$ cat src/rtl/mm_job_arbiter.sv
// Round-robin arbiter sharing one 3x3 matrix-multiply engine among NREQ requesters.
// Latency: gnt/eng_start one cycle after req is sampled in IDLE; response one cycle after eng_done or TIMEOUT WAIT cycles.
// Backpressure: response held until rsp_ready; no new grant until the response is accepted and IDLE is re-entered.
module mm_job_arbiter #(
    parameter int NREQ    = 4,
    parameter int ID_W    = 2,
    parameter int TIMEOUT = 64,
    parameter int CNT_W   = 8
) (
    input  logic                 clk,
    input  logic                 rst,
    input  logic [NREQ-1:0]      req,
    input  logic [NREQ*72-1:0]   a_in,
    input  logic [NREQ*72-1:0]   b_in,
    output logic [NREQ-1:0]      gnt,
    output logic                 eng_start,
    output logic [71:0]          eng_a,
    output logic [71:0]          eng_b,
    input  logic                 eng_done,
    input  logic [143:0]         eng_c,
    output logic                 rsp_valid,
    input  logic                 rsp_ready,
    output logic [ID_W-1:0]      rsp_id,
    output logic [143:0]         rsp_c,
    output logic                 rsp_err,
    output logic                 busy
);
    localparam logic [1:0] S_IDLE = 2'd0;
    localparam logic [1:0] S_WAIT = 2'd1;
    localparam logic [1:0] S_RESP = 2'd2;

    localparam logic [CNT_W-1:0] CNT_LAST = CNT_W'(TIMEOUT - 1);
    localparam logic [ID_W-1:0]  LAST_ID  = ID_W'(NREQ - 1);
    localparam logic [NREQ-1:0]  GNT_ONE  = {{(NREQ-1){1'b0}}, 1'b1};

    logic [1:0]       state;
    logic [ID_W-1:0]  ptr;
    logic [ID_W-1:0]  owner;
    logic [CNT_W-1:0] cnt;

    logic             hi_vld;
    logic [ID_W-1:0]  hi_id;
    logic [ID_W-1:0]  lo_id;
    logic [ID_W-1:0]  win_id;
    logic [71:0]      win_a;
    logic [71:0]      win_b;

    // Round-robin pick: lowest requester at or above the pointer, else wrap to the lowest requester overall.
    always_comb begin
        hi_vld = 1'b0;
        hi_id  = '0;
        lo_id  = '0;
        for (int i = NREQ - 1; i >= 0; i--) begin
            if (req[i]) begin
                lo_id = ID_W'(i);
                if (ID_W'(i) >= ptr) begin
                    hi_vld = 1'b1;
                    hi_id  = ID_W'(i);
                end
            end
        end
        win_id = hi_vld ? hi_id : lo_id;
    end

    // Select the winning requester's operand slices.
    always_comb begin
        win_a = '0;
        win_b = '0;
        for (int i = 0; i < NREQ; i++) begin
            if (win_id == ID_W'(i)) begin
                win_a = a_in[i*72 +: 72];
                win_b = b_in[i*72 +: 72];
            end
        end
    end

    // Job sequencing: grant and capture in IDLE, wait for done or timeout, hold the response until accepted.
    always_ff @(posedge clk) begin
        if (rst) begin
            state     <= S_IDLE;
            ptr       <= '0;
            owner     <= '0;
            cnt       <= '0;
            gnt       <= '0;
            eng_start <= 1'b0;
            eng_a     <= '0;
            eng_b     <= '0;
            rsp_valid <= 1'b0;
            rsp_id    <= '0;
            rsp_c     <= '0;
            rsp_err   <= 1'b0;
            busy      <= 1'b0;
        end else begin
            gnt       <= '0;
            eng_start <= 1'b0;
            case (state)
                S_IDLE: begin
                    if (|req) begin
                        gnt       <= GNT_ONE << win_id;
                        eng_start <= 1'b1;
                        eng_a     <= win_a;
                        eng_b     <= win_b;
                        owner     <= win_id;
                        cnt       <= '0;
                        busy      <= 1'b1;
                        state     <= S_WAIT;
                    end
                end
                S_WAIT: begin
                    // Done has priority over the timeout on the same edge.
                    if (eng_done) begin
                        rsp_c     <= eng_c;
                        rsp_err   <= 1'b0;
                        rsp_id    <= owner;
                        rsp_valid <= 1'b1;
                        state     <= S_RESP;
                    end else if (cnt == CNT_LAST) begin
                        rsp_c     <= '0;
                        rsp_err   <= 1'b1;
                        rsp_id    <= owner;
                        rsp_valid <= 1'b1;
                        state     <= S_RESP;
                    end else begin
                        cnt <= cnt + CNT_W'(1);
                    end
                end
                S_RESP: begin
                    if (rsp_ready) begin
                        rsp_valid <= 1'b0;
                        rsp_err   <= 1'b0;
                        ptr       <= (owner == LAST_ID) ? '0 : owner + ID_W'(1);
                        busy      <= 1'b0;
                        state     <= S_IDLE;
                    end
                end
                default: state <= S_IDLE;
            endcase
        end
    end
endmodule

$ cat config.mk
export PLATFORM = ihp-sg13g2
export DESIGN_NAME = mm_job_arbiter
export DESIGN_NICKNAME = d
export VERILOG_FILES = /design/src/rtl/mm_job_arbiter.sv
export SDC_FILE = /design/constraint.sdc
export NUM_CORES = 1
export LEC_CHECK = 0
export BUFFER_PORTS_ARGS = -buffer_cell sg13g2_buf_2
export CORE_AREA = 22 22 328 331
export CTS_CLUSTER_DIAMETER = 30
export DETAILED_ROUTE_END_ITERATION = 7
export DIE_AREA = 0 0 350 353
export GPL_ROUTABILITY_DRIVEN = 1
export GPL_TIMING_DRIVEN = 0
export PLACE_DENSITY = 0.65
export SLEW_MARGIN = 20
export SYNTH_ARGS = -nofsm -noshare
export SYNTH_HDL_FRONTEND = slang
export SYNTH_SLANG_ARGS = --single-unit
$ cat constraint.sdc
create_clock -name clk -period 1.46 [get_ports clk]
set_input_delay 0 -clock clk [delete_from_list [all_inputs] [get_ports clk]]
set_output_delay 0 -clock clk [all_outputs]
set_load 0.005 [all_outputs]
==> run metrics, run 1 <==
final period utilization=1.17; Max-Cap Viols=0; fmax=586 MHz; max-fanout violation count=1; dominant synthesized flop cell=dfrbpq_1; leakage=2690 nW; largest net degree at the start of global routing=17; Avg Cell Area, Syn=16.2 um^2; Worst setup SP type=input port; unrepaired setup endpoints after global routing=yes; initial antenna violation count=3; min cycle time layout=around 1.7 ns; Clk Latency, worst-skew pair=approximately 0.35 ns; Worst-Margin Slew=0.398 ns; Layout Skew=0.0150 ns; antenna-violating nets left=0; core area=approximately 94000 um^2; Synth warnings=1; crit path cell chain=dlygate4sd3_1 -> buf_2 -> inv_1 -> buf_1 -> buf_1 -> buf_1 -> buf_1 -> o21ai_1 -> a21oi_1; TNS Setup=-8.82 ns; Worst path top cell family by delay=buffers and inverters; DRT Wirelength=209000 um; reg-to-reg setup timing slack=-0.23 ns; clock root cell=buf_16; status=finished, violations left; register area=15300 um^2; Seq cells post-synth=312; share of layout cells above drive strength 1=0.352; top cell type's share of synthesized area=0.516; routability cong.=approximately 0.72; die area=124000 um^2; Initial Utilization=0.316; violated checks=fanout limit, setup timing; CP most frequent cell=buf_1; vias per cell=approximately 6.8; Worst EP arrival=between 1.5 and 2 ns; first-pass GRT wire length=253000 um; Max-Slew Margin vs Limit=0.841; grt total ovfl=0; mapped cell area=29600 um^2; Buf+Inv Stages, Crit Path=7; vias post-DR=29.4k; Slowest cell on crit path=dlygate4sd3_1; Port Buffers=about 1.0k; CTS tree=built; final cell count without fillers=4339; Final Max Tran Viols=0; worst-path fanout max=8; htree depth=4; Worst Path Required=1.62 ns; Area contributors post-synth=dfrbpq_1, o21ai_1, a221oi_1, a21oi_1, nand2_1; number of instances in the placed design=3334; area leader, netlist=dfrbpq_1; Hold Crit Class=in -> reg; Row Count=81; # fillers=between 3k and 4k; drt first pass iters=5; TritonCTS buffer count=~120; final net count=roughly 5k; Mapped Cells=1823; Critical Path Max Stage Delay=0.39 ns; Fin. Hold Viols=0; dpl hpwl=approximately 120000 um; fin worst setup slack=-0.246 ns; DRC Markers=0; PwrDens=583 nW/um^2; top-count cell post-synth=o21ai_1; CP Class=in -> reg; Worst setup EP type=register; clk slew on worst S/H paths=0.03 ns; wire length per cell=48.2 um; chip width=around 350 um; final setup fails=104; Starting DRT DRC Count=4856; worst ir drop on vdd=between 15 and 20 mV; io pins=1026; Layout area overhead=121%; CTS Sinks=312; sequential share of the synthesized area=0.516; Distinct cells, synth=32; Multi-input gate area=11500 um^2; total global routing track utilization=0.191; worst-case clock buffer depth=3; commonest cells in the netlist=o21ai_1, dfrbpq_1, a21oi_1; die height=353 um; n_taps=0; vias in the first global route=26.4k
state kept, by name, indices dropped and copies added (netlist names):
register   flops
rsp_c        144
eng_a         72
eng_b         72
cnt            8
gnt            4
owner          2
ptr            2
rsp_id         2
state          2
busy           1
eng_start      1
rsp_err        1
rsp_valid      1
final timing paths:
check	start	to	depth (start not counted)
min	b_in[102]	eng_b[30]	5
max	rst	eng_a[64]	9
min reg2reg	rsp_c[63]	rsp_c[63]	2
max reg2reg	ptr[1]	eng_a[44]	12
layout make-up:
class,count,share of cell area
antenna,2,0.000166
buffer,174,0.0427
clock buffer,142,0.0942
clock inverter,70,0.00705
inverter,186,0.0155
multi-input combinational,1138,0.175
sequential,312,0.234
tie,312,0.0346
timing repair buffer,2003,0.397
stage by stage:
stage | util | hold slack [ns] | worst slack (ns) | power (mW) | area, um^2
after floorplan | - | 0.0955 | 0.150 | 14.3 | 31900
after global placement | 0.439 | 0.160 | -0.221 | 16.3 | 41100
after detailed placement | 0.453 | 0.162 | -1.28 | 16.5 | 42400
after CTS | 0.667 | -0.0503 | -0.0448 | 36.3 | 62400
after global routing | 0.698 | 0.102 | -0.267 | 38.7 | 65400
final | 0.698 | 0.121 | -0.246 | 38.1 | 65400
where the power goes:
group	switching (mW)	internal, mW	total (mW)
Clock	5.10	13.6	18.7
Sequential	0.393	12.5	12.9
Combinational	3.22	3.29	6.51
Total	8.71	29.4	38.1
kinds of logic (layout without fill, tap and decap cells):
logic type | Yosys count | count (layout) | synth area share
AO/OA/AOI/OAI | 832 | 832 | 0.292
other | 1 | 314 | 0.000245
buffers and inverters | 372 | 2575 | 0.101
AND/OR/NAND/NOR | 300 | 300 | 0.0867
flip-flops | 312 | 312 | 0.516
XOR/XNOR | 4 | 4 | 0.00196
multiplexers | 2 | 2 | 0.00123
cell usage in the layout, fill, tap and decap left out, drive strengths merged, types with 50 or more instances in the layout:
cell         instances
a21oi              195
a221oi             148
a22oi               67
buf               1603
dfrbpq             312
dlygate4sd3        716
inv                256
nand2              159
nand3               50
o21ai              374
tiehi              312
layer usage:
metal,routed length [um],GRT usage
Metal4,40800,0.0633
Metal2,83300,0.427
Metal5,3240,0.00265
Metal3,81900,0.289
tightest hold or removal path, cell delays in order:
cell and delay [ns]:
buf_2 0.05, inv_1 0.03, a21oi_1 0.04, o21ai_1 0.16, a21oi_1 0.11
repair_timing:
item | in CTS | in global routing
setup buffers | 32 | 60
pin swaps | 34 | 160
endpoints found under the setup margin | 295 | 265
hold buffers | 715 | 1
gates resized for setup | 250 | 307
endpoints found under the hold margin | 298 | 1
No activity file was read; power rests on OpenSTA's default activity.
==> run 2, diff against run 1 <==
--- a/config.mk
+++ b/config.mk
@@ -6,13 +6,13 @@
 export NUM_CORES = 1
 export LEC_CHECK = 0
 export BUFFER_PORTS_ARGS = -buffer_cell sg13g2_buf_2
-export CORE_AREA = 22 22 328 331
+export CORE_AREA = 18 18 333 336
 export CTS_CLUSTER_DIAMETER = 30
 export DETAILED_ROUTE_END_ITERATION = 7
-export DIE_AREA = 0 0 350 353
+export DIE_AREA = 0 0 351 354
 export GPL_ROUTABILITY_DRIVEN = 1
 export GPL_TIMING_DRIVEN = 0
-export PLACE_DENSITY = 0.65
+export PLACE_DENSITY = 0.66
 export SLEW_MARGIN = 20
 export SYNTH_ARGS = -nofsm -noshare
 export SYNTH_HDL_FRONTEND = slang
==> run 2 against run 1 <==
Effect of this change: the flow still finishes with violations (fanout limit, setup timing); non-clock buffer count fell by 8; worst setup slack improved by 0.065 ns; highest routed layer unchanged; cell area rose by 0.36%; first-iteration DRC count fell by 13%; clock power barely moved; critical path type is now reg -> reg; sequential share of layout area fell by 0.082 points; worst hold slack got worse by 0.044 ns; register-to-register slack improved by 0.05 ns; cell count barely moved; power fell by 0.45%; clock skew rose by 0.0065 ns; critical path depth rose by 2.
==> run metrics, run 2 (synthesis gave the netlist of run 1 again) <==
pre-CTS setup slack=-1.20 ns (was -1.28 ns); Max-Slew Margin vs Limit=0.832 (was 0.841); io pins=1026 (unchanged); chip width=351 um (was 350 um); worst-case reg-to-reg path depth=11 (was 12); Hold Path Stages=3 (was 5); Layout Skew=0.0215 ns (was 0.0150 ns); Row Count=83 (was 81); PwrDens=579 nW/um^2 (was 583 nW/um^2); most common cell after layout, fill and taps aside=buf_2 (unchanged); unrepaired setup endpoints after global routing=yes (unchanged); final net count=4975 (was 4978); leakage=2980 nW (was 2690 nW); Max-Cap Viols=0 (unchanged); Hold Crit Class=in -> reg (unchanged); min cycle time layout=1.64 ns (was 1.71 ns); most frequent cells in the layout=buf_2, dlygate4sd3_1, o21ai_1 (unchanged); violated checks=fanout limit, setup timing (unchanged); CP Class=reg -> reg (was in -> reg); routability cong.=0.751 (was 0.717); total global routing track utilization=0.187 (was 0.191); worst-case clock buffer depth=3 (unchanged); Fin. Hold Viols=0 (unchanged); Port Buffers=1022 (unchanged); final setup fails=103 (was 104); Worst setup EP type=register (unchanged); worst ir drop on vdd=16.7 mV (was 15.5 mV); vias per cell=6.60 (was 6.78); Clk Latency, worst-skew pair=0.36 ns (was 0.35 ns); fmax=609 MHz (was 586 MHz); Starting DRT DRC Count=4226 (was 4856); Worst EP arrival=1.84 ns (was 1.87 ns); Layout area overhead=122% (was 121%); die area=124000 um^2 (about the same); Tot Pwr=38.0 mW (was 38.1 mW); antenna-violating nets left=0 (unchanged); Largest Register=rsp_c (unchanged); max-fanout violation count=1 (unchanged); vias in the first global route=26.3k (was 26.4k); n_taps=0 (unchanged); biggest registers after layout=rsp_c x144, eng_a x72, eng_b x72 (unchanged); clock root cell=buf_16 (unchanged); Worst Path Required=1.66 ns (was 1.62 ns); initial antenna violation count=5 (was 3); vias post-DR=28.6k (was 29.4k); largest net degree at the start of global routing=17 (unchanged); first-pass GRT wire length=251000 um (was 253000 um); final period utilization=1.12 (was 1.17); DRC Markers=0 (unchanged); die height=354 um (was 353 um); Worst-Margin Slew=0.422 ns (was 0.398 ns); share of layout cells above drive strength 1=0.358 (was 0.352); TritonCTS buffer count=128 (was 123); core area=98600 um^2 (was 93600 um^2); Initial Utilization=0.300 (was 0.316); htree depth=4 (unchanged); CTS tree=built (unchanged); CTS Sinks=312 (unchanged); fin worst setup slack=-0.181 ns (was -0.246 ns); status=finished, violations left (unchanged); Worst setup SP type=register (was input port); DRT Wirelength=200000 um (was 209000 um); grt total ovfl=0 (unchanged); clk slew on worst S/H paths=0.02 ns (was 0.03 ns); wire length per cell=46.1 um (was 48.2 um); drt first pass iters=7 (was 5); max FFs per register=144 (unchanged); Final Max Tran Viols=0 (unchanged); dpl hpwl=116000 um (was 119000 um); worst-path fanout max=8 (unchanged)
[run 2: cell types whose count changed in the layout (fill, tap and decap cells not counted), moves of 2 or more]
cell           before   now
a21oi_1           170   156
buf_8             109   116
buf_2            1099  1103
a21oi_2            25    39
dlygate4sd3_1     716   719
buf_1             152   129
antennanp           2     4
inv_1             217   224
[run 2: report_power, final]
part | total [mW] | internal (mW) | switching, mW
clock network | 18.6 | 13.6 | 5.05
logic | 6.45 | 3.30 | 3.15
registers | 12.9 | 12.5 | 0.378
[run 2: final timing paths]
path | from | end | slack, ns
worst min-delay path | b_in[164] | eng_b[20] | 0.08
worst max-delay path | ptr[1] | eng_a[33] | -0.18
worst min register to register | rsp_c[69] | rsp_c[69] | 0.29
worst max register to register | ptr[1] | eng_a[33] | -0.18
[run 2: layout make-up]
class	count	area (um^2)
clock buffer	141	6130
antenna	4	21.8
fill	4046	33000
tie	312	2260
multi-input combinational	1138	11500
inverter	186	1010
timing repair buffer	2000	26300
buffer	169	2560
clock inverter	76	488
sequential	312	15300
[run 2: timing repair]
item / in CTS / in global routing
hold endpoints to repair: 299 / 1
hold buffers: 716 / 3
setup buffers: 42 / 47
resized for setup: 263 / 333
pin swaps: 70 / 198
setup endpoints to repair: 290 / 286
[run 2: through the flow]
stage | cells | cell area (um^2) | util | TNS [ns] | hold WS, ns
final | 4338 | 65600 | 0.665 | -6.29 | 0.0778
after global routing | 4337 | 65600 | 0.665 | -8.77 | 0.00750
after global placement | 3156 | 41100 | 0.417 | -7.04 | 0.159
after detailed placement | 3334 | 42400 | 0.430 | -178.44 | 0.162
after CTS | 4304 | 62800 | 0.637 | -5.44 | 0.00646
after floorplan | 2134 | 31900 | - | 0 | 0.0955
[run 2: routing by layer]
metal	share of wire	wire length (um)	track usage
Metal2	0.39	78400	0.407
Metal3	0.40	80600	0.287
Metal4	0.19	37800	0.0711
Metal5	0.016	3260	0.00187
[run 2: worst max-delay path, cell delays in order, from the launching register on]
cell	delay, ns
dfrbpq_2	0.20
buf_8	0.08
buf_16	0.07
a21o_1	0.09
a221oi_1	0.11
buf_4	0.12
buf_16	0.10
buf_16	0.09
buf_16	0.07
buf_2	0.08
a221oi_1	0.31
a21oi_1	0.17
